The PDK used here is ASAP7 with modified .lib files: the timing, capacitance and power values were changed, while the .lef, .gds and wire RC files are unchanged. All results below are for the modified .lib, and differ from what the original PDK gives.

<file path="src/rtl/ai_i2s_tx_frame_ctrl.sv">
`default_nettype none
// ============================================================================
// Module      : ai_i2s_tx_frame_ctrl
// Description : Upstream sequencer for ai_i2s_bit_serializer. It pulls stereo
//               sample pairs over valid/ready, generates SCK and WS from clk,
//               and issues one serializer load per channel slot plus one
//               clk_en pulse per remaining SCK falling edge. A missing pair
//               at a left boundary is replaced by zeros and flags underrun.
// Ports       : clk, rst_n (sync, active low), enable
//               clk_div / word_len / slot_len   - config, latched on start
//               s_valid, s_ready, s_left, s_right - sample pair stream
//               ser_load, ser_data, ser_num_bits, ser_clk_en - serializer side
//               sck_out, ws_out                 - I2S bit clock, word select
//               underrun, underrun_clr          - sticky underrun flag
// Options     : define I2S_LJ_MODE_EN to add input fmt_lj (left-justified
//               framing when latched high).
// Revision    : 1.0 - initial release
// ============================================================================
module ai_i2s_tx_frame_ctrl #(
    parameter int DATA_WIDTH = 32,
    parameter int DIV_WIDTH  = 8
) (
    input  logic                  clk,
    input  logic                  rst_n,
    input  logic                  enable,
`ifdef I2S_LJ_MODE_EN
    input  logic                  fmt_lj,
`endif
    input  logic [DIV_WIDTH-1:0]  clk_div,
    input  logic [5:0]            word_len,
    input  logic [5:0]            slot_len,
    input  logic                  s_valid,
    output logic                  s_ready,
    input  logic [DATA_WIDTH-1:0] s_left,
    input  logic [DATA_WIDTH-1:0] s_right,
    output logic                  ser_load,
    output logic [DATA_WIDTH-1:0] ser_data,
    output logic [5:0]            ser_num_bits,
    output logic                  ser_clk_en,
    output logic                  sck_out,
    output logic                  ws_out,
    output logic                  underrun,
    input  logic                  underrun_clr
);

    localparam logic [5:0] c_DW = 6'(DATA_WIDTH);

    typedef enum logic [1:0] {
        S_IDLE  = 2'd0,
        S_FETCH = 2'd1,
        S_RUN   = 2'd2
    } state_t;

    state_t                r_state;
    logic [DIV_WIDTH-1:0]  r_clk_div;
    logic [5:0]            r_wl;
    logic [5:0]            r_sl;
    logic                  r_lj;
    logic [DIV_WIDTH-1:0]  r_div_cnt;
    logic [5:0]            r_bit_idx;
    logic                  r_chan;    // channel of the next boundary: 0 = left
    logic                  r_fresh;   // latched pair not yet started
    logic                  r_zero;    // current frame is an underrun frame
    logic [DATA_WIDTH-1:0] r_left;
    logic [DATA_WIDTH-1:0] r_right;

    logic [5:0]            w_wl;
    logic [5:0]            w_sl;
    logic                  w_lj_in;
    logic                  w_hs;
    logic                  w_wrap;
    logic                  w_fall;
    logic                  w_boundary;
    logic                  w_last;
    logic                  w_ws_evt;
    logic                  w_ur_set;
    logic [6:0]            w_shamt;
    logic [DATA_WIDTH-1:0] w_left_src;
    logic [DATA_WIDTH-1:0] w_left_word;
    logic [DATA_WIDTH-1:0] w_right_word;

`ifdef I2S_LJ_MODE_EN
    assign w_lj_in = fmt_lj;
`else
    assign w_lj_in = 1'b0;
`endif

    // Effective config clamping
    assign w_wl = (word_len == 6'd0 || word_len > c_DW) ? c_DW : word_len;
    assign w_sl = (slot_len < w_wl) ? w_wl : slot_len;

    assign w_hs       = s_valid & s_ready;
    assign w_wrap     = (r_state == S_RUN) && (r_div_cnt == r_clk_div);
    assign w_fall     = w_wrap && sck_out;
    assign w_boundary = w_fall && (r_bit_idx == 6'd0);
    assign w_last     = w_fall && (r_bit_idx == r_sl - 6'd1);
    // I2S moves WS one bit ahead of the MSB; left-justified moves it with the MSB
    assign w_ws_evt   = r_lj ? w_boundary : w_last;
    assign w_ur_set   = w_boundary && !r_chan && !r_fresh && !w_hs;

    // MSB-align: shifting left drops any bits above the valid word length
    assign w_shamt      = 7'(DATA_WIDTH) - {1'b0, r_wl};
    assign w_left_src   = w_hs ? s_left : r_left;
    assign w_left_word  = w_left_src << w_shamt;
    assign w_right_word = r_right << w_shamt;

    always_ff @(posedge clk) begin
        if (!rst_n || !enable) begin
            r_state      <= S_IDLE;
            r_clk_div    <= '0;
            r_wl         <= '0;
            r_sl         <= '0;
            r_lj         <= 1'b0;
            r_div_cnt    <= '0;
            r_bit_idx    <= '0;
            r_chan       <= 1'b0;
            r_fresh      <= 1'b0;
            r_zero       <= 1'b0;
            r_left       <= '0;
            r_right      <= '0;
            s_ready      <= 1'b0;
            ser_load     <= 1'b0;
            ser_data     <= '0;
            ser_num_bits <= '0;
            ser_clk_en   <= 1'b0;
            sck_out      <= 1'b0;
            ws_out       <= 1'b0;
            underrun     <= 1'b0;
        end else begin
            ser_load   <= 1'b0;
            ser_clk_en <= 1'b0;
            // A set in the same cycle as a clear wins
            underrun   <= w_ur_set | (underrun & ~underrun_clr);

            case (r_state)
                S_IDLE: begin
                    r_clk_div    <= clk_div;
                    r_wl         <= w_wl;
                    r_sl         <= w_sl;
                    r_lj         <= w_lj_in;
                    ser_num_bits <= w_wl;
                    s_ready      <= 1'b1;
                    r_state      <= S_FETCH;
                end

                S_FETCH: begin
                    if (w_hs) begin
                        r_left  <= s_left;
                        r_right <= s_right;
                        r_fresh <= 1'b1;
                        s_ready <= 1'b0;
                        r_state <= S_RUN;
                    end
                end

                S_RUN: begin
                    if (w_wrap) begin
                        r_div_cnt <= '0;
                        sck_out   <= ~sck_out;
                    end else begin
                        r_div_cnt <= r_div_cnt + DIV_WIDTH'(1);
                    end

                    if (w_fall) begin
                        r_bit_idx  <= (r_bit_idx == r_sl - 6'd1) ? 6'd0 : r_bit_idx + 6'd1;
                        ser_clk_en <= !w_boundary;
                    end

                    // Away from a boundary r_chan already names the next slot;
                    // on a boundary it still names the slot being loaded.
                    if (w_ws_evt) begin
                        ws_out <= (w_boundary && !r_lj) ? ~r_chan : r_chan;
                    end

                    if (w_boundary) begin
                        ser_load <= 1'b1;
                        r_chan   <= ~r_chan;
                        if (!r_chan) begin
                            s_ready <= 1'b0;
                            r_fresh <= 1'b0;
                            if (r_fresh || w_hs) begin
                                ser_data <= w_left_word;
                                r_zero   <= 1'b0;
                            end else begin
                                ser_data <= '0;
                                r_zero   <= 1'b1;
                            end
                            if (w_hs) begin
                                r_left  <= s_left;
                                r_right <= s_right;
                            end
                        end else begin
                            ser_data <= r_zero ? '0 : w_right_word;
                            s_ready  <= 1'b1;
                        end
                    end else if (w_hs) begin
                        // Right slot is already loaded, so the pair regs are free
                        r_left  <= s_left;
                        r_right <= s_right;
                        r_fresh <= 1'b1;
                        s_ready <= 1'b0;
                    end
                end

                default: r_state <= S_IDLE;
            endcase
        end
    end

endmodule
`default_nettype wire
</file>
<file path="config.mk">
export PLATFORM = asap7
export DESIGN_NAME = ai_i2s_tx_frame_ctrl
export DESIGN_NICKNAME = d
export VERILOG_FILES = /design/src/rtl/ai_i2s_tx_frame_ctrl.sv
export SDC_FILE = /design/constraint.sdc
export NUM_CORES = 1
export LEC_CHECK = 0
export ABC_AREA = 0
export ABC_CLOCK_PERIOD_IN_PS = 510
export BC_NLDM_LIB_FILES = /design/modified/asap7sc7p5t_AO_RVT_FF_nldm_211120.lib /design/modified/asap7sc7p5t_INVBUF_RVT_FF_nldm_220122.lib /design/modified/asap7sc7p5t_OA_RVT_FF_nldm_211120.lib /design/modified/asap7sc7p5t_SIMPLE_RVT_FF_nldm_211120.lib /design/modified/asap7sc7p5t_SEQ_RVT_FF_nldm_220123.lib
export BUFFER_PORTS_ARGS = -buffer_cell BUFx2_ASAP7_75t_R
export CAP_MARGIN = 25
export CORE_MARGIN = 2
export CORE_UTILIZATION = 37
export CORNER = BC
export DETAILED_ROUTE_END_ITERATION = 8
export GPL_TIMING_DRIVEN = 0
export HOLD_SLACK_MARGIN = 15.0
export PLACE_DENSITY_LB_ADDON = 0.3
export SLEW_MARGIN = 0
export SYNTH_ARGS = -nofsm -noshare
export SYNTH_HDL_FRONTEND = slang
export SYNTH_SLANG_ARGS = --single-unit
</file>
<file path="constraint.sdc">
# times in ps, capacitances in fF
create_clock -name clk -period 510 [get_ports clk]
set_input_delay 102 -clock clk [delete_from_list [all_inputs] [get_ports clk]]
set_output_delay 102 -clock clk [all_outputs]
set_load 5 [all_outputs]
</file>
<file path="asap7_excerpts/config.mk">
# Some lines of asap7/config.mk
# The design's config.mk overrides what is set with ?=.
export DONT_USE_CELLS          = *x1p*_ASAP7* *xp*_ASAP7*
export DONT_USE_CELLS          += SDF* ICG*
export IO_PLACER_H             ?= M4
export IO_PLACER_V             ?= M5
export MIN_ROUTING_LAYER       ?= M2
export MIN_CLK_ROUTING_LAYER   ?= M4
export MAX_ROUTING_LAYER       ?= M7
</file>
<file path="asap7_excerpts/tech.lef">
# Some lines of asap7/lef/asap7_tech_1x_201209.lef
LAYER M1
  TYPE ROUTING ;
  DIRECTION VERTICAL ;
  PITCH 0.036 ;
  WIDTH 0.018 ;
END M1
LAYER M2
  TYPE ROUTING ;
  DIRECTION HORIZONTAL ;
  WIDTH 0.018 ;
  PITCH 0.045 0.036 ;
END M2
LAYER M3
  TYPE ROUTING ;
  DIRECTION VERTICAL ;
  PITCH 0.036 ;
  WIDTH 0.018 ;
END M3
LAYER M4
  TYPE ROUTING ;
  DIRECTION HORIZONTAL ;
  PITCH 0.048 ;
  WIDTH 0.024 ;
END M4
LAYER M5
  TYPE ROUTING ;
  DIRECTION VERTICAL ;
  PITCH 0.048 ;
  WIDTH 0.024 ;
END M5
LAYER M6
  TYPE ROUTING ;
  DIRECTION HORIZONTAL ;
  PITCH 0.064 ;
  WIDTH 0.032 ;
END M6
LAYER M7
  TYPE ROUTING ;
  DIRECTION VERTICAL ;
  PITCH 0.064 ;
  WIDTH 0.032 ;
  TYPE ROUTING ;
  DIRECTION VERTICAL ;
END M7
# Some lines of asap7/lef/asap7sc7p5t_28_R_1x_220121a.lef
SITE asap7sc7p5t
  CLASS CORE ;
  SIZE 0.054 BY 0.270 ;
END asap7sc7p5t
</file>
<file path="asap7_excerpts/setRC.tcl">
# Some lines of asap7/setRC.tcl
# Resistance in kohm and capacitance in fF, per um of wire. Final timing uses extracted values instead.
set_layer_rc -layer M2 -resistance 4.62311E-02 -capacitance 1.84542E-01
set_layer_rc -layer M3 -resistance 3.63251E-02 -capacitance 1.53955E-01
set_layer_rc -layer M4 -resistance 2.03083E-02 -capacitance 1.89434E-01
set_layer_rc -layer M5 -resistance 1.93005E-02 -capacitance 1.71593E-01
set_layer_rc -layer M6 -resistance 1.18619E-02 -capacitance 1.76146E-01
set_layer_rc -layer M7 -resistance 1.25311E-02 -capacitance 1.47030E-01
set_wire_rc -signal -resistance 3.23151E-02 -capacitance 1.73323E-01
set_wire_rc -clock -resistance 5.13971E-02 -capacitance 1.44549E-01
</file>
<file path="asap7_excerpts/modified/cells.lib">
/* modified .lib (not the original values) */
/* An excerpt, not the whole library; the values are the modified ones that the flow read. Cells:
   for some kinds of gate, the type with the most total area after synthesis (run 1). Some cells of
   the worst setup path after layout (run 1) are included. Some of that path's arcs have their delay
   table, with only the index points near the path's slews and loads. Further tables are examples,
   with their first few index points only. All files have the units and conditions of the first.
   Everything else is left out. */
/* /design/modified/asap7sc7p5t_AO_RVT_FF_nldm_211120.lib (modified) */
library (asap7sc7p5t_AO_RVT_FF_nldm_211120) {
  delay_model : table_lookup;
  capacitive_load_unit (1,ff);
  leakage_power_unit : "1pW";
  time_unit : "1ps";
  voltage_unit : "1V";
  input_threshold_pct_fall : 50;
  input_threshold_pct_rise : 50;
  nom_voltage : 0.77;
  output_threshold_pct_fall : 50;
  output_threshold_pct_rise : 50;
  slew_lower_threshold_pct_fall : 10;
  slew_lower_threshold_pct_rise : 10;
  slew_upper_threshold_pct_fall : 90;
  slew_upper_threshold_pct_rise : 90;
  lu_table_template (delay_template_7x7_x1) {
    variable_1 : input_net_transition;
    variable_2 : total_output_net_capacitance;
  }
  cell (AO21x1_ASAP7_75t_R) {
    area : 0.08748;
    leakage_power () {
      value : 63.1516;
    }
    pin (Y) {
      direction : output;
      function : "(A1 * A2) + (B)";
      max_capacitance : 46.08;
      timing () {
        related_pin : "A1";
        timing_sense : positive_unate;
        timing_type : combinational;
        cell_rise (delay_template_7x7_x1) {
          index_1 ("5, 10, 20");
          index_2 ("0.72, 1.44, 2.88");
          values ( \
            "16.4894, 19.5313, 24.9799", \
            "17.6635, 20.7104, 26.1517", \
            "19.6074, 22.7101, 28.2093" \
          );
        }
      }
    }
    pin (A1) {
      direction : input;
      capacitance : 0.533207;
    }
    pin (A2) {
      direction : input;
      capacitance : 0.545389;
    }
    pin (B) {
      direction : input;
      capacitance : 0.545638;
    }
  }
}
/* /design/modified/asap7sc7p5t_INVBUF_RVT_FF_nldm_220122.lib (modified) */
library (asap7sc7p5t_INVBUF_RVT_FF_nldm_211120) {
  lu_table_template (delay_template_7x7_x1) {
    variable_1 : input_net_transition;
    variable_2 : total_output_net_capacitance;
  }
  cell (BUFx2_ASAP7_75t_R) {
    area : 0.0729;
    leakage_power () {
      value : 79.1505;
    }
    pin (Y) {
      direction : output;
      function : "A";
      max_capacitance : 92.16;
      timing () {
        related_pin : "A";
        timing_sense : positive_unate;
        timing_type : combinational;
        cell_fall (delay_template_7x7_x1) {
          index_1 ("20, 40, 80, 160");
          index_2 ("1.44, 2.88, 5.76, 11.52");
          values ( \
            "26.8747, 30.1615, 35.7691, 45.9777", \
            "33.9114, 37.3897, 43.1885, 53.5312", \
            "43.7105, 47.4605, 53.419, 64.048", \
            "57.2835, 61.4326, 67.9316, 78.7708" \
          );
        }
      }
    }
    pin (A) {
      direction : input;
      capacitance : 0.490486;
    }
  }
  cell (BUFx3_ASAP7_75t_R) {
    area : 0.08748;
    pin (Y) {
      direction : output;
      function : "A";
      max_capacitance : 92.16;
      timing () {
        related_pin : "A";
        timing_sense : positive_unate;
        timing_type : combinational;
        cell_fall (delay_template_7x7_x1) {
          index_1 ("20, 40, 80");
          index_2 ("5.76, 11.52");
          values ( \
            "31.3701, 38.4924", \
            "38.5223, 45.7848", \
            "48.5366, 55.9695" \
          );
        }
      }
    }
    pin (A) {
      direction : input;
      capacitance : 0.589486;
    }
  }
  cell (INVx1_ASAP7_75t_R) {
    area : 0.04374;
    leakage_power () {
      value : 30.0069;
    }
    pin (Y) {
      direction : output;
      function : "!A";
      max_capacitance : 46.08;
      timing () {
        related_pin : "A";
        timing_sense : negative_unate;
        timing_type : combinational;
        cell_fall (delay_template_7x7_x1) {
          index_1 ("40, 80");
          index_2 ("1.44, 2.88, 5.76");
          values ( \
            "19.6552, 28.2284, 41.1473", \
            "24.9527, 36.2717, 53.7966" \
          );
        }
      }
    }
    pin (A) {
      direction : input;
      capacitance : 0.55381;
    }
  }
}
/* /design/modified/asap7sc7p5t_OA_RVT_FF_nldm_211120.lib (modified) */
library (asap7sc7p5t_OA_RVT_FF_nldm_211120) {
  lu_table_template (delay_template_7x7_x1) {
    variable_1 : input_net_transition;
    variable_2 : total_output_net_capacitance;
  }
  power_lut_template (power_template_7x7_x1) {
    variable_1 : input_transition_time;
    variable_2 : total_output_net_capacitance;
  }
  cell (OA211x2_ASAP7_75t_R) {
    area : 0.11664;
    leakage_power () {
      value : 121.956;
    }
    pin (Y) {
      direction : output;
      function : "(A1 * B * C) + (A2 * B * C)";
      max_capacitance : 92.16;
      timing () {
        related_pin : "A1";
        timing_sense : positive_unate;
        timing_type : combinational;
        cell_rise (delay_template_7x7_x1) {
          index_1 ("5, 10, 20");
          index_2 ("1.44, 2.88, 5.76");
          values ( \
            "17.0359, 19.5743, 23.7667", \
            "18.2853, 20.7394, 24.952", \
            "20.6906, 23.2044, 27.4011" \
          );
        }
      }
      internal_power () {
        related_pin : "C";
        when : "(!A1 * A2 * B)";
        rise_power (power_template_7x7_x1) {
          index_1 ("5, 10");
          index_2 ("1.44, 2.88");
          values ( \
            "0.24429, 0.250676", \
            "0.242024, 0.248194" \
          );
        }
      }
    }
    pin (A1) {
      direction : input;
      capacitance : 0.546578;
    }
    pin (A2) {
      direction : input;
      capacitance : 0.576123;
    }
    pin (B) {
      direction : input;
      capacitance : 0.441387;
    }
    pin (C) {
      direction : input;
      capacitance : 0.451734;
    }
  }
}
/* /design/modified/asap7sc7p5t_SIMPLE_RVT_FF_nldm_211120.lib (modified) */
library (asap7sc7p5t_SIMPLE_RVT_FF_nldm_250407) {
  lu_table_template (delay_template_7x7) {
    variable_1 : input_net_transition;
    variable_2 : total_output_net_capacitance;
  }
  power_lut_template (power_template_7x7) {
    variable_1 : input_transition_time;
    variable_2 : total_output_net_capacitance;
  }
  cell (AND2x2_ASAP7_75t_R) {
    area : 0.08748;
    cell_leakage_power : 79.5089;
    leakage_power () {
      value : 79.5089;
    }
    pin (Y) {
      direction : output;
      function : "(A * B)";
      max_capacitance : 92.16;
      timing () {
        related_pin : "A";
        timing_sense : positive_unate;
        timing_type : combinational;
        cell_rise (delay_template_7x7) {
          index_1 ("5, 10, 20");
          index_2 ("1.44, 2.88, 5.76");
          values ( \
            "23.3091, 27.3003, 34.1852", \
            "24.8649, 28.8523, 35.7281", \
            "27.6415, 31.6501, 38.5462" \
          );
        }
      }
    }
    pin (A) {
      direction : input;
      capacitance : 0.441111;
    }
    pin (B) {
      direction : input;
      capacitance : 0.450069;
    }
  }
  cell (MAJx2_ASAP7_75t_R) {
    area : 0.13122;
    cell_leakage_power : 93.9919;
    leakage_power () {
      value : 93.9919;
    }
    pin (Y) {
      direction : output;
      function : "(A * B) + (A * C) + (B * C)";
      max_capacitance : 92.16;
      timing () {
        related_pin : "A";
        timing_sense : positive_unate;
        timing_type : combinational;
        cell_rise (delay_template_7x7) {
          index_1 ("5, 10, 20");
          index_2 ("1.44, 2.88");
          values ( \
            "16.2434, 18.7565", \
            "17.6552, 20.1644", \
            "20.4478, 22.9495" \
          );
        }
      }
    }
    pin (A) {
      direction : input;
      capacitance : 0.481865;
    }
    pin (B) {
      direction : input;
      capacitance : 0.913011;
    }
    pin (C) {
      direction : input;
      capacitance : 0.786254;
    }
  }
  cell (NAND2x1_ASAP7_75t_R) {
    area : 0.08748;
    cell_leakage_power : 61.3392;
    leakage_power () {
      value : 61.3392;
    }
    pin (Y) {
      direction : output;
      function : "(!A) + (!B)";
      max_capacitance : 46.08;
      timing () {
        related_pin : "A";
        timing_sense : negative_unate;
        timing_type : combinational;
        cell_rise (delay_template_7x7) {
          index_1 ("5, 10, 20");
          index_2 ("0.72, 1.44, 2.88");
          values ( \
            "12.0977, 15.2212, 21.2929", \
            "14.6546, 17.7968, 23.9098", \
            "19.1791, 22.9178, 29.2718" \
          );
        }
      }
      internal_power () {
        related_pin : "B";
        rise_power (power_template_7x7) {
          index_1 ("5, 10, 20");
          index_2 ("0.72, 1.44, 2.88");
          values ( \
            "0.32892, 0.359616, 0.387702", \
            "0.299994, 0.326626, 0.357603", \
            "0.289768, 0.3057, 0.327075" \
          );
        }
      }
    }
    pin (A) {
      direction : input;
      capacitance : 0.776866;
    }
    pin (B) {
      direction : input;
      capacitance : 0.777996;
    }
  }
  cell (NOR2x1_ASAP7_75t_R) {
    area : 0.08748;
    cell_leakage_power : 39.9094;
    leakage_power () {
      value : 39.9094;
    }
    pin (Y) {
      direction : output;
      function : "(!A * !B)";
      max_capacitance : 46.08;
      timing () {
        related_pin : "A";
        timing_sense : negative_unate;
        timing_type : combinational;
        cell_rise (delay_template_7x7) {
          index_1 ("5, 10");
          index_2 ("0.72, 1.44, 2.88");
          values ( \
            "8.92376, 11.4083, 16.2677", \
            "10.5267, 13.0905, 17.9742" \
          );
        }
      }
    }
    pin (A) {
      direction : input;
      capacitance : 0.860658;
    }
    pin (B) {
      direction : input;
      capacitance : 0.87231;
    }
  }
  cell (OR3x1_ASAP7_75t_R) {
    area : 0.08748;
    cell_leakage_power : 54.605;
    leakage_power () {
      value : 54.605;
    }
    pin (Y) {
      direction : output;
      function : "(A) + (B) + (C)";
      max_capacitance : 46.08;
      timing () {
        related_pin : "A";
        timing_sense : positive_unate;
        timing_type : combinational;
        cell_rise (delay_template_7x7) {
          index_1 ("5, 10");
          index_2 ("0.72, 1.44, 2.88");
          values ( \
            "9.78582, 11.8248, 15.6465", \
            "11.1644, 13.2059, 17.0349" \
          );
        }
      }
    }
    pin (A) {
      direction : input;
      capacitance : 0.562178;
    }
    pin (B) {
      direction : input;
      capacitance : 0.527341;
    }
    pin (C) {
      direction : input;
      capacitance : 0.55579;
    }
  }
  cell (XNOR2x2_ASAP7_75t_R) {
    area : 0.16038;
    cell_leakage_power : 126.579;
    leakage_power () {
      value : 126.579;
    }
    pin (Y) {
      direction : output;
      function : "(A * B) + (!A * !B)";
      max_capacitance : 92.16;
      timing () {
        related_pin : "A";
        timing_sense : non_unate;
        timing_type : combinational;
        cell_rise (delay_template_7x7) {
          index_1 ("5, 10, 20");
          index_2 ("1.44, 2.88, 5.76");
          values ( \
            "31.3103, 34.7341, 40.881", \
            "33.055, 36.4869, 42.6276", \
            "36.1085, 39.536, 45.6926" \
          );
        }
      }
    }
    pin (A) {
      direction : input;
      capacitance : 1.10388;
    }
    pin (B) {
      direction : input;
      capacitance : 1.03463;
    }
  }
}
/* /design/modified/asap7sc7p5t_SEQ_RVT_FF_nldm_220123.lib (modified) */
library (asap7sc7p5t_SEQ_RVT_FF_nldm_220123) {
  lu_table_template (delay_template_7x7) {
    variable_1 : input_net_transition;
    variable_2 : total_output_net_capacitance;
  }
  power_lut_template (passive_power_template_7x1) {
    variable_1 : input_transition_time;
  }
  cell (DFFHQNx1_ASAP7_75t_R) {
    area : 0.2916;
    leakage_power () {
      value : 158.233;
    }
    pin (QN) {
      direction : output;
      function : "IQN";
      max_capacitance : 46.08;
      timing () {
        related_pin : "CLK";
        timing_sense : non_unate;
        timing_type : rising_edge;
        cell_rise (delay_template_7x7) {
          index_1 ("5, 10, 20, 40");
          index_2 ("2.88, 5.76, 11.52");
          values ( \
            "39.1303, 47.5175, 62.1992", \
            "40.5464, 48.9526, 63.6462", \
            "42.937, 51.3257, 66.0061", \
            "46.3502, 54.7379, 69.4181" \
          );
        }
      }
    }
    pin (CLK) {
      direction : input;
      capacitance : 0.417608;
      internal_power () {
        when : "(!D * !QN)";
        fall_power (passive_power_template_7x1) {
          index_1 ("5, 10, 20");
          values ( \
            "0.642345, 0.63716, 0.632546" \
          );
        }
      }
    }
    pin (D) {
      direction : input;
      capacitance : 0.49708;
    }
    ff (IQN,IQNN) {
      clocked_on : "CLK";
      next_state : "!D";
    }
  }
}
</file>
Results with the modified .lib:
* Yosys cells after proc, flatten, opt, wreduce, memory -nomap -nowiden
Cells that the tools add are included.
** Storage, ports and cells
- Register bits :: 141
- Input bits :: 89
- Output and inout bits :: 44
** Operators by class
- $add $sub $neg :: 4
- Magnitude comparators :: 2
- Equality and inequality tests :: 6
- Shift-type cells :: 2
- Mux-type cells :: 28
- Bitwise operators :: 8
- Reductions and logical operators :: 30
** Operators by type and width (number)
- $mux 32 :: 9
- $pmux 32 s2 :: 2
- $shl 32x7->32 :: 2
- $mux 6 :: 3
- $logic_not 6->1 :: 2
- $reduce_and 2->1 :: 6
- $mux 1 :: 9
- $add 8x1->8 const B :: 1
- $eq 8x8->1 :: 1
- $mux 8 :: 1
- $logic_and 1x1->1 :: 7
- $sub 6x6->7 const A :: 1
- $add 6x1->6 const B :: 1
- $eq 6x6->1 :: 1
- $gt 6x6->1 const B :: 1
- $logic_not 1->1 :: 6
- $lt 6x6->1 :: 1
- $pmux 2 s3 :: 1
- $sub 6x1->6 const B :: 1
- $not 1->1 :: 5
- $logic_or 1x1->1 :: 3
- $ne 3x3->1 const B :: 1
- $pmux 1 s3 :: 1
- $reduce_and 3->1 :: 1
- other kinds (12) :: 13

* Longest topological paths before layout
Gate-level depths: netlist (run 1).
- Depth after elaboration :: 8
- Depth in mapped cells :: 13
- Mapped depth without buffers :: 9

* Worst setup path before layout (run 1)
Ideal clock, no wire load.
- Path type :: input-to-reg
- Start :: in s_valid
- End :: reg ser_data[15]
- Setup time :: 7.3 ps
- Arrival :: 376.6 ps
- Setup slack :: 126.1 ps
- Cell stages on the path :: 11
- Cells stage by stage :: BUFx2 > NAND2x1 > BUFx2 > OA211x2 > AND2x2 > AOI21x1 > AOI211x1 > OA21x2 > AO21x1 > AO32x1 > BUFx2
** On the way
- Longest elaborated chain between the ends :: 5
- Elaborated cells between the ends (all ways) :: 6
- Classes of those cells :: 1 x shift; 3 x mux; 1 x bitwise; 1 x reduce/logical
** RTL lines
- from (decl) :: line 32 : input logic s_valid,
- $and 1x1->1 * :: line 92 : assign w_hs = s_valid & s_ready;
- $mux 32
- $shl 32x7->32 :: line 104 : assign w_left_word = w_left_src << w_shamt;
- $mux 32 * :: line 181 : if (r_fresh || w_hs) begin
- $mux 32 * :: line 178 : if (!r_chan) begin
- to (signal assigned) :: line 182 : ser_data <= w_left_word;
- to (signal assigned) :: line 193 : ser_data <= r_zero ? '0 : w_right_word;
- to (decl) :: line 37 : output logic [DATA_WIDTH-1:0] ser_data,
Mark *: on every way between the ends. The rest lies on a longest branch, timed or not.
A chain may end at the register's enable or synchronous reset.

* Cells and area after synthesis (run 1), for the excerpt's cell types
** Instances and area
- DFFHQNx1 :: number 141, area 41.116 um^2
- OA211x2 :: number 143, area 16.680 um^2
- NAND2x1 :: number 144, area 12.597 um^2
- AND2x2 :: number 104, area 9.098 um^2
- AO21x1 :: number 87, area 7.611 um^2
- BUFx2 :: number 94, area 6.853 um^2
- INVx1 :: number 118, area 5.161 um^2
- OR3x1 :: number 52, area 4.549 um^2
- NOR2x1 :: number 50, area 4.374 um^2
- XNOR2x2 :: number 15, area 2.406 um^2
- BUFx3 :: number 23, area 2.012 um^2
- MAJx2 :: number 1, area 0.131 um^2
- other types (38) :: number 474, area 58.101 um^2
- all cells :: number 1446, area 170.688 um^2

* Cell delays on the worst setup path of the routed design (run 1)
With extracted wires. A load is pins plus wire; the timer also models wire resistance, so a delay can differ from the table's value at that load.
** Launch
- Path type :: reg-to-output
- Clock arrival at the launching flip-flop :: 87.5 ps
** Arcs
- DFFHQNx1 :: timing arc CLK -> QN, edges rise -> rise, input wire delay 0.0 ps, input slew 14.7 ps, load capacitance 5.90 fF, cell delay 49.7 ps
- INVx1 :: timing arc A -> Y, edges rise -> fall, input wire delay 1.9 ps, input slew 41.3 ps, load capacitance 2.43 fF, cell delay 25.7 ps
- BUFx3 :: timing arc A -> Y, edges fall -> fall, input wire delay 0.1 ps, input slew 32.8 ps, load capacitance 7.46 fF, cell delay 37.8 ps
- BUFx2 :: timing arc A -> Y, edges fall -> fall, input wire delay 0.4 ps, input slew 24.7 ps, load capacitance 8.94 fF, cell delay 42.4 ps
- BUFx2 :: timing arc A -> Y, edges fall -> fall, input wire delay 1.4 ps, input slew 40.1 ps, load capacitance 9.82 fF, cell delay 49.2 ps
- BUFx2 :: timing arc A -> Y, edges fall -> fall, input wire delay 0.3 ps, input slew 44.6 ps, load capacitance 5.35 fF, cell delay 43.0 ps
** At the end point
- Arrival :: 340.3 ps
- Required time :: 408.0 ps
- Setup slack :: 67.7 ps

Results with the modified .lib:
==> reports/results.md, run 1 <==
• 17 — pin count of the biggest net entering global routing
• 0.379 — starting density of the core
• 25.5 um — chip height
• DFFHQNx1 — primary flip-flop cell chosen by synthesis mapping
• primary output — crit path capture type
• reg -> out — CP Class
• 450 um^2 — area inside the core boundary
• 0 — number of setup buffers added after CTS
• 0.0246 — parity-gate share of the synthesized area counting xor and xnor cells
• completed — run status
• 54.4 ps — pre-CTS setup slack
• 2 — Max Root-Sink Buffers
• done — clock tree from TritonCTS
• 1,686 — Final nets
• 0.0989 — total routing resource utilization after global routing
• 7980 um — first-pass GRT wire length
• BUFx2 — most numerous cell on the critical path
• ser_data[30]$_SDFFE_PP0P_ — worst reg2reg endpoint
• 0.867 — part of the cycle the worst path needs
• 2260 MHz — top achievable clock speed
• 102 ps — transition time at the pin with the least slew margin
• 0.682 — remaining max-slew budget at the tightest pin
• 0.232 — global routing usage on M2
• DFFHQNx1, OA211x2, NAND2x1 — cells taking the most area after synthesis
• 15 ps — clock transition at the registers of the reported paths
• 25.5 um — chip width
• 11 — count of cells along the worst register-to-register path
• 0.126 uW — static power due to leakage
• DFFHQNx1 — post-synth top area cell
• 133 — number of primary I/O pins
• 0 — count of hold buffers inserted by post-cts repair
• 1 — count of synthesis-stage warnings from yosys
• false — setup repair after global routing missed its margin
• 17 — total clock buffers created by CTS
• 4590 uV — IR drop worst, VDD
• 449 — First DRT Iteration DRCs
• 0.241 — sequential area share after synthesis
• 0.435 — layout cell share with drive strength beyond 1
• 4400 um — Detailed Place HPWL
• compound AO/OA/AOI/OAI gates — main combinational cell family by area after synthesis
• 78 — num rows
• 0.0392 — M4 Track Usage GR
• 408 ps — required time of the critical path
• r_wl[0]$_SDFFE_PP0P_ — launching point of the worst reg2reg path
• 0.188 — global routing M3 resource utilization
• 0 — DRC viols
• 50 — count of cell types in the netlist
• 109 ps — worst setup slack for register-to-register paths
• r_wl[0]$_SDFFE_PP0P_ — Crit. Startpoint
• 0.265 — post-synthesis simple-gate area fraction
• 7530 nW/um^2 — power density cells
• 442 ps — final critical path time including I/O delays and setup
• 0.656 — final weighted congestion of routability-driven global placement
• 13.1% — layout-stage area growth over the synthesis result
• 67.7 ps — worst path setup slack after routing
• 0 — Final Setup Violations
• 0 — max-capacitance violation count
• 5 — logic depth of the worst setup path including buffers
• NAND2x1 — cell with the most instances after synthesis
• 1,535 — syn nets
• 340 ps — signal arrival time at the worst endpoint
• 0 — antenna cells
• 0 — total overflow reported by the global router
• 0.429 — Util after Layout
• buffers and inverters — delay-heaviest family, CP
• BUFx8 — Root Buffer Master
• 8.77 — number of vias per cell
• 171 um^2 — Netlist Area Pre-Place
• 8.84 ps — Clock Skews
• 4 — maximum level of the CTS H-tree
• 4 — 1st-pass router iterations
• INVx1, BUFx3, BUFx2, BUFx2, BUFx2 — CP Cell Sequence
• 5 — buffers plus inverters on the worst setup path
• 15,496 — routed via count
• 0.371 — compound-gate portion of the synthesized area
• 13,159 — number of global-route vias before repair
• ser_num_bits[0] — last element of the critical path
• M2 — most crowded layer after global routing
• 1,446 — synthesized netlist cell count
• 10 — Crit Path Max Fanout
• 0 — number of gates given a new drive strength after cts
• 0 ps — post-route setup TNS
• 141 — number of sinks driven by the clock tree
• NAND2x1, OA211x2, DFFHQNx1 — Post-synth top cells
• 132 — port bufs
• 50 ps — biggest cell delay along the critical path
• 649 um^2 — total die area
• 0 — Final Hold Violating Endpoints
• flop — Worst Setup Start Kind
• 0.241 — share of the synthesized area in the top cell type
• 0.118 um^2 — per-instance average area after synthesis
• 0.000769 — share of synthesized cell area in full adder, half adder and majority cells
• 0 — number of nets with antenna violations after detailed routing
• 0 — number of pins exceeding their max-slew limit in the final report
• 92 ps — clock insertion delay at the later pin of the skew report
• in -> reg — HP Class
• DFFHQNx1 — highest-delay cell along the critical path
• 141 — total of flip-flops plus latches after synthesis
• 3.14 um — average wire per standard cell
• 0 — Async SR Flop Fraction
• 5550 um — total wirelength of the detailed-routed design
-- stage by stage --
stage | std cells | total power [uW] | instance area [um^2] | hold WS (ps)
floorplan | 1446 | 661 | 171 | 43.0
global placement | 1734 | 733 | 185 | 45.5
detailed placement | 1734 | 733 | 185 | 46.0
CTS | 1766 | 1450 | 193 | 28.4
global route | 1766 | 1480 | 193 | 29.1
finish | 1766 | 1450 | 193 | 32.9
-- sequential cells by signal (all words and copies together), names as in the netlist, 2 cells and up --
name       count
r_left        32
r_clk_div      8
r_bit_idx      6
ser_data      32
r_wl           6
r_state        2
r_div_cnt      8
r_right       32
r_sl           6
-- cells by family after synthesis --
| logic type | Yosys count |
|---|---|
| xor+xnor | 26 |
| flops | 141 |
| fa+ha+maj | 1 |
| compound gates | 524 |
| simple gates | 498 |
| buf+inv | 256 |
-- final cells by class --
cell class / instances / area, um^2
well taps: 156 / 4.55
inverters: 121 / 5.35
multi-input cells: 1049 / 113
flip-flops and latches: 141 / 41.1
plain buffers: 135 / 11.3
clock buffers: 19 / 5.72
fillers: 2350 / 257
repair buffers: 132 / 9.62
clock inverters: 13 / 2.54
-- report_power, final --
part           leakage [uW]  switching (uW)  internal (uW)
Combinational        0.0948             165            186
Sequential           0.0244            4.66            371
Clock               0.00636             196            530
-- cells in the final DEF (no fill, tap or decap), types with 3 or more instances in the layout --
cell type,synthesis,final
BUFx3,23,23
XNOR2x2,15,15
BUFx2,94,226
OAI21x1,15,15
OR2x2,20,20
AOI22x1,3,3
OA21x2,69,69
OA22x2,5,5
OA211x2,143,143
AOI211x1,19,19
CKINVDCx6p67,0,3
AOI21x1,25,25
OR4x1,17,17
OA31x2,6,6
AND3x1,71,71
AO32x1,44,44
NAND2x1,144,144
OAI22x1,4,4
AO221x1,51,51
DFFHQNx1,141,141
AND2x4,5,5
AO21x1,87,87
AND4x1,17,17
BUFx6f,13,13
NOR2x1,50,50
AO211x2,5,5
AND5x1,6,6
XOR2x2,9,9
OA221x2,4,4
AND2x2,104,104
BUFx16f,0,16
OA222x2,3,3
AO22x1,32,32
AOI221x1,3,3
INVx1,118,118
OR5x1,6,6
OR3x1,52,52
INVx6,0,3
BUFx4f,5,5
-- per-layer routing --
layer | wire, um | part of all wire
M3 | 2530 | 0.46
M7 | 0 | 0
M4 | 792 | 0.14
M5 | 182 | 0.033
M2 | 2040 | 0.37
M6 | 0 | 0
-- worst min path at each step --
stage / endpoint / start / slack, ps / cells past startpoint
after global routing: r_right[8]$_SDFFE_PP0P_ / s_right[8] / 29 / 2
after CTS: r_clk_div[1]$_SDFFE_PP0P_ / clk_div[1] / 28 / 2
final: r_right[16]$_SDFFE_PP0P_ / s_right[16] / 33 / 2
after detailed placement: ws_out$_SDFFE_PP0P_ / ws_out$_SDFFE_PP0P_ / 46 / 2
after floorplan: ws_out$_SDFFE_PP0P_ / ws_out$_SDFFE_PP0P_ / 43 / 2
after global placement: ws_out$_SDFFE_PP0P_ / ws_out$_SDFFE_PP0P_ / 45 / 2
(Power assumes the default switching activity.)
==> run 2: changes to the inputs <==
--- a/config.mk
+++ b/config.mk
@@ -11,7 +11,7 @@
 export BUFFER_PORTS_ARGS = -buffer_cell BUFx2_ASAP7_75t_R
 export CAP_MARGIN = 25
 export CORE_MARGIN = 2
-export CORE_UTILIZATION = 37
+export CORE_UTILIZATION = 56
 export CORNER = BC
 export DETAILED_ROUTE_END_ITERATION = 8
 export GPL_TIMING_DRIVEN = 0
==> constraint.sdc (replaced) <==
# times in ps, capacitances in fF
create_clock -name clk -period 510 [get_ports clk]
set_input_delay 25.5 -clock clk [delete_from_list [all_inputs] [get_ports clk]]
set_output_delay 25.5 -clock clk [all_outputs]
set_load 5 [all_outputs]
Results with the modified .lib:
==> run 2 against run 1 <==
Sequential share of layout area shrank 2.0 points. Total power shrank 11%. Via count grew 13%. Count of clock-buffer cells in the layout grew 2. Worst hold slack lost 18 ps.
==> reports/results.md, run 2 (synthesized netlist as in run 1, its figures left out) <==
• 0 — number of setup buffers added after CTS
• reg -> reg — CP Class
• done — clock tree from TritonCTS
• 6100 nW/um^2 — power density cells
• 460 um^2 — total die area
• 2440 MHz — top achievable clock speed
• BUFx2, NAND2x1, OA211x2 — leading cell types in the layout, fill and taps excluded
• 0 — Final Setup Violations
• 0 — Final Hold Violating Endpoints
• 141 — number of sinks driven by the clock tree
• 0.694 — remaining max-slew budget at the tightest pin
• 2,062 — number of standard cells in the layout, taps in and fillers out
• 0.568 — starting density of the core
• completed — run status
• 4 — maximum level of the CTS H-tree
• 95 ps — clock insertion delay at the later pin of the skew report
• 98.0 ps — transition time at the pin with the least slew margin
• 0 ps — post-route setup TNS
• 576 — First DRT Iteration DRCs
• 5.93 ps — Clock Skews
• 64 — num rows
• 0 — antenna cells
• 324 — count of hold buffers inserted by post-cts repair
• 133 — number of primary I/O pins
• 0.267 — switching part of the total
• 2,010 — Final nets
• 0.708 — Util after Layout
• 2.80 um — average wire per standard cell
• 0.803 — part of the cycle the worst path needs
• 1300 uW — final total power
• 0 — number of nets with antenna violations after detailed routing
• BUFx4 — Root Buffer Master
• 0.146 — total routing resource utilization after global routing
• 346 uW — power dissipated by switching net loads
• 4090 um — Detailed Place HPWL
• M6 — top layer in use
• 409 ps — final critical path time including I/O delays and setup
• BUFx2 — commonest non-fill, non-tap cell in the layout
• 15,347 — number of global-route vias before repair
• 499 ps — signal arrival time at the worst endpoint
• 300 um^2 — area inside the core boundary
• 5770 um — total wirelength of the detailed-routed design
• 21.5 um — chip width
• 17 — pin count of the biggest net entering global routing
• 21.5 um — chip height
• 2 — Max Root-Sink Buffers
• 8.52 — number of vias per cell
• flop — crit path capture type
• 2930 uV — IR drop worst, VDD
• 0.289 — register share of total power
• 0 — number of pins exceeding their max-slew limit in the final report
• 8530 um — first-pass GRT wire length
• flop — Worst Setup Start Kind
• 2750 um — M3 routed WL
• 0.138 uW — static power due to leakage
• 0.391 — part of the power in the clock network
• 1,706 — cell total after placement
• 7 — 1st-pass router iterations
• 1770 um — M2 wire length
• false — setup repair after global routing missed its margin
• 951 uW — Power Internal
• 1010 um — M4 routed WL
• 0 — total overflow reported by the global router
• in -> reg — HP Class
• 10 — Crit Path Max Fanout
• r_left x32, r_right x32, ser_data x32 — registers with the highest flip-flop counts
• 0.530 — layout cell share with drive strength beyond 1
• 17 — total clock buffers created by CTS
• 0.690 — final weighted congestion of routability-driven global placement
• 0 — max-capacitance violation count
• 17,567 — routed via count
• 132 — port bufs
• 18 ps — clock transition at the registers of the reported paths
• 600 ps — required time of the critical path
• 0 — number of gates given a new drive strength after cts
• 0.320 — combinational share of power
• 0 — DRC viols
• 24.7% — layout-stage area growth over the synthesis result
==> run 2: cell count changes in the layout (fill, tap and decap cells not counted), moves of 2 or more <==
cell and change:
CKINVDCx6p67 -2, INVx3 +2, INVx5 +2, CKINVDCx5p33 -2, BUFx2 +326, BUFx16f -16, INVx6 -2, BUFx10 +16
==> run 2: area by class of cell <==
class | count | area (um^2)
Multi-Input combinational cell | 1049 | 113
Fill cell | 1498 | 87.7
Sequential cell | 141 | 41.1
Timing Repair Buffer | 456 | 33.2
Buffer | 135 | 11.3
Inverter | 121 | 5.35
Clock buffer | 21 | 3.86
Tap cell | 128 | 3.73
Clock inverter | 11 | 1.25
==> run 2: worst max-delay path: stages, from the launching register on <==
cell,delay (ps)
DFFHQNx1,41
INVx2,13
OR2x2,18
BUFx6f,22
AOI211x1,19
AND3x1,39
AND3x1,33
BUFx3,30
AND2x4,30
AO21x2,29
BUFx6f,30
BUFx6f,32
NAND2x1,13
OA211x2,25
BUFx2,21
==> run 2: metal layers <==
metal / global-route usage / vias to the layer above
M6: 0 / 0
M4: 0.0564 / 247
M5: 0.0368 / 17
M3: 0.297 / 1986
M2: 0.316 / 9076
M1: - / 6241
M7: 0 / -
==> run 2: metrics by stage <==
stage	worst slack, ps	hold WS, ps	cell area, um^2
floorplan	167	34.6	171
detailed placement	124	45.2	184
global placement	123	45.0	184
finish	101	15.1	213
global route	91.4	15.3	213
CTS	113	15.2	213
==> run 2: final timing paths <==
check	slack, ps	cells after the start	endpoint	start
setup / recovery	101	14	r_left[27]$_SDFFE_PP0P_	r_state[0]$_SDFFE_PP0P_
hold reg to reg	46	2	ws_out$_SDFFE_PP0P_	ws_out$_SDFFE_PP0P_
hold / removal	15	5	r_left[11]$_SDFFE_PP0P_	s_left[11]
setup reg to reg	101	14	r_left[27]$_SDFFE_PP0P_	r_state[0]$_SDFFE_PP0P_
==> run 2: power by group through the flow <==
stage	sequential, uW	combinational, uW	clock (uW)
after floorplan	388	273	0
after global placement	389	339	0
after detailed placement	389	341	0
after CTS	375	403	504
after global routing	375	421	520
final	375	415	508
==> run 3: changes to the inputs <==
--- a/config.mk
+++ b/config.mk
@@ -5,13 +5,13 @@
 export SDC_FILE = /design/constraint.sdc
 export NUM_CORES = 1
 export LEC_CHECK = 0
-export ABC_AREA = 0
-export ABC_CLOCK_PERIOD_IN_PS = 510
+export ABC_AREA = 1
+export ABC_CLOCK_PERIOD_IN_PS = 360
 export BC_NLDM_LIB_FILES = /design/modified/asap7sc7p5t_AO_RVT_FF_nldm_211120.lib /design/modified/asap7sc7p5t_INVBUF_RVT_FF_nldm_220122.lib /design/modified/asap7sc7p5t_OA_RVT_FF_nldm_211120.lib /design/modified/asap7sc7p5t_SIMPLE_RVT_FF_nldm_211120.lib /design/modified/asap7sc7p5t_SEQ_RVT_FF_nldm_220123.lib
 export BUFFER_PORTS_ARGS = -buffer_cell BUFx2_ASAP7_75t_R
 export CAP_MARGIN = 25
 export CORE_MARGIN = 2
-export CORE_UTILIZATION = 56
+export CORE_UTILIZATION = 55
 export CORNER = BC
 export DETAILED_ROUTE_END_ITERATION = 8
 export GPL_TIMING_DRIVEN = 0
==> constraint.sdc (replaced) <==
# times in ps, capacitances in fF
create_clock -name clk -period 360 [get_ports clk]
set_input_delay 18 -clock clk [delete_from_list [all_inputs] [get_ports clk]]
set_output_delay 18 -clock clk [all_outputs]
set_load 5 [all_outputs]
Results with the modified .lib:
==> run 3 against run 2 <==
Synthesized cell count up 18%. Worst setup slack worse by 97 ps. Register-to-register slack worse by 97 ps. Critical path type unchanged. Critical endpoint is now ser_data[9]$_SDFFE_PP0P_. Largest power group is now combinational logic.
==> reports/results.md, run 3 <==
• 445 ps — signal arrival time at the worst endpoint
• true — setup repair after global routing missed its margin
• 0.991 — part of the cycle the worst path needs
• OAI21x1 — most numerous cell on the critical path
• 0.360 — part of the power in the clock network
• 0.292 — global routing usage on M2
• simple AND/OR/NAND/NOR gates — delay-heaviest family, CP
• -20.9 ps — pre-CTS setup slack
• 516 um^2 — total die area
• 0.0385 — M4 Track Usage GR
• 123 ps — transition time at the pin with the least slew margin
• DFFHQNx1 — highest-delay cell along the critical path
• 18 ps — clock transition at the registers of the reported paths
• M3 — most crowded layer after global routing
• 17 — pin count of the biggest net entering global routing
• 16,341 — number of global-route vias before repair
• 17,925 — routed via count
• 4 — maximum level of the CTS H-tree
• 0 — Final Hold Violating Endpoints
• 0.308 — global routing M3 resource utilization
• 0.325 — switching part of the total
• 0 — number of nets with antenna violations after detailed routing
• 23.5% — layout-stage area growth over the synthesis result
• 0.388 — layout cell share with drive strength beyond 1
• in -> reg — HP Class
• 0 — DRC viols
• OAI21x1, INVx1, NOR2x1 — Post-synth top cells
• 0.214 — sequential area share after synthesis
• 22.7 um — chip width
• 1,775 — Layout fillers
• 22.7 um — chip height
• 0.249 — register share of total power
• 2 — Max Root-Sink Buffers
• 0.615 — remaining max-slew budget at the tightest pin
• 1 — count of synthesis-stage warnings from yosys
• 95 ps — clock insertion delay at the later pin of the skew report
• 707 uW — power dissipated by switching net loads
• 9160 nW/um^2 — power density cells
• BUFx6f, NAND2x2, NOR3x1, BUFx6f, BUFx6f, OAI21x1, NAND2x1, AOI21x1, NOR2x1, OAI21x1, OAI21x1, INVx1, NOR2x1, OAI21x1, AOI21x1 — CP Cell Sequence
• 0 — max-capacitance violation count
• 192 um^2 — Netlist Area Pre-Place
• 0.563 — starting density of the core
• 7.65 — number of vias per cell
• 141 — number of sinks driven by the clock tree
• 0 — Final Setup Violations
• 15.7 ps — worst hold slack
• 0 — total overflow reported by the global router
• reg -> reg — CP Class
• 68 — num rows
• 0.112 um^2 — per-instance average area after synthesis
• BUFx2 — commonest non-fill, non-tap cell in the layout
• 342 um^2 — area inside the core boundary
• flop — Worst Setup Start Kind
• 0.684 — final weighted congestion of routability-driven global placement
• 36 ps — biggest cell delay along the critical path
• 41 — count of cell types in the netlist
• 5980 uV — IR drop worst, VDD
• BUFx4 — Root Buffer Master
• 9050 um — first-pass GRT wire length
• 7.09 ps — Clock Skews
• 266 — First DRT Iteration DRCs
• done — clock tree from TritonCTS
• 1890 um — M2 wire length
• r_left x32, r_right x32, ser_data x32 — registers with the highest flip-flop counts
• 357 ps — final critical path time including I/O delays and setup
• 4 — buffers plus inverters on the worst setup path
• 0.149 uW — static power due to leakage
• 2,282 — Final nets
• 4 — 1st-pass router iterations
• 4470 um — Detailed Place HPWL
• 17 — total clock buffers created by CTS
• OAI21x1 — cell with the most instances after synthesis
• 0 — Async SR Flop Fraction
• 0 — antenna cells
• 2.60 um — average wire per standard cell
• 0 — number of pins exceeding their max-slew limit in the final report
• 1,711 — synthesized netlist cell count
• 1,800 — syn nets
• 3.31 ps — worst path setup slack after routing
• flop — crit path capture type
• 0.392 — combinational share of power
• 1470 uW — Power Internal
• OAI21x1, DFFHQNx1, NOR2x1 — cells taking the most area after synthesis
• 2180 uW — final total power
• 133 — number of primary I/O pins
• 0.232 — share of the synthesized area in the top cell type
• 3110 um — M3 routed WL
• DFFHQNx1 — primary flip-flop cell chosen by synthesis mapping
• 141 — total of flip-flops plus latches after synthesis
• 2800 MHz — top achievable clock speed
• 6080 um — total wirelength of the detailed-routed design
• completed — run status
• BUFx2, OAI21x1, INVx1 — leading cell types in the layout, fill and taps excluded
• 0 ps — post-route setup TNS
• 10 — Crit Path Max Fanout
• OAI21x1 — post-synth top area cell
• 0.141 — total routing resource utilization after global routing
• 132 — port bufs
• 802 um — M4 routed WL
• 448 ps — required time of the critical path
==> run 3: changes by cell type after synthesis, moves of 84 or more <==
cell / change
AND2x2: -84
AOI21x1: +122
INVx1: +117
NOR2x1: +171
OA211x2: -95
OAI21x1: +367
==> run 3: final cells by class <==
| type | instances | area (um^2) | share of cell area |
|---|---|---|---|
| clock buffer | 22 | 4.32 | 0.0182 |
| sequential | 141 | 41.1 | 0.173 |
| tap | 136 | 3.97 | 0.0167 |
| buffer | 121 | 11.8 | 0.0495 |
| timing repair buffer | 463 | 34.1 | 0.144 |
| clock inverter | 10 | 0.948 | 0.00399 |
| inverter | 246 | 11.0 | 0.0464 |
| multi-input combinational | 1203 | 130 | 0.549 |
==> run 3: cell families after synthesis <==
logic type	synth area share
AOI/OAI and AO/OA	0.430
buffers and inverters	0.112
DFF	0.214
xor gates and xnor gates	0.0142
adders and majority gates	0.000682
and+or+nand+nor	0.229
==> run 3: routing by layer <==
| metal | part of all wire | vias to the layer above |
|---|---|---|
| M7 | 0 | - |
| M1 | - | 6620 |
| M3 | 0.51 | 1480 |
| M2 | 0.31 | 9589 |
| M4 | 0.13 | 230 |
| M5 | 0.045 | 6 |
| M6 | 0.00066 | 0 |
==> run 3: path summary, 6_finish.rpt <==
path	from	to	slack (ps)	cells after the start
worst max-delay path	r_wl[0]$_SDFFE_PP0P_	ser_data[9]$_SDFFE_PP0P_	3	15
worst min-delay path	s_right[27]	r_right[27]$_SDFFE_PP0P_	16	7
worst max register to register	r_wl[0]$_SDFFE_PP0P_	ser_data[9]$_SDFFE_PP0P_	3	15
worst min register to register	r_bit_idx[1]$_SDFFE_PP0P_	r_bit_idx[1]$_SDFFE_PP0P_	37	1
==> run 3: stage by stage <==
| step | area (um^2) | instances | utilization |
|---|---|---|---|
| 5_1_grt | 238 | 2342 | 0.695 |
| 3_5_place_dp | 206 | 1979 | 0.602 |
| 3_3_place_gp | 206 | 1979 | 0.602 |
| 6_report | 238 | 2342 | 0.695 |
| 4_1_cts | 235 | 2330 | 0.687 |
| 2_1_floorplan | 192 | 1711 | - |
==> run 3: power groups by stage <==
stage / registers, uW / logic (uW) / clock network [uW]
final: 541 / 852 / 783
after global routing: 542 / 870 / 800
after CTS: 541 / 811 / 779
after global placement: 560 / 694 / 0
after floorplan: 559 / 578 / 0
after detailed placement: 561 / 699 / 0
==> run 3: worst register-to-register path: cells and delay by family, from the launching register on <==
kind                   cells  stage delay [ps]
buffers and inverters      4              115
AO/OA/AOI/OAI              6               87
AND/OR/NAND/NOR            5              113
flip-flops                 1               36
==> run 3: timing repair <==
action | CTS | global route
endpoints found under the setup margin | 70 | 90
gates resized for setup | 12 | 51
hold buffers | 313 | 0
pin swaps | 2 | 6
setup buffers | 5 | 11
hold endpoints to repair | 89 | 0
gates cloned | 1 | 1
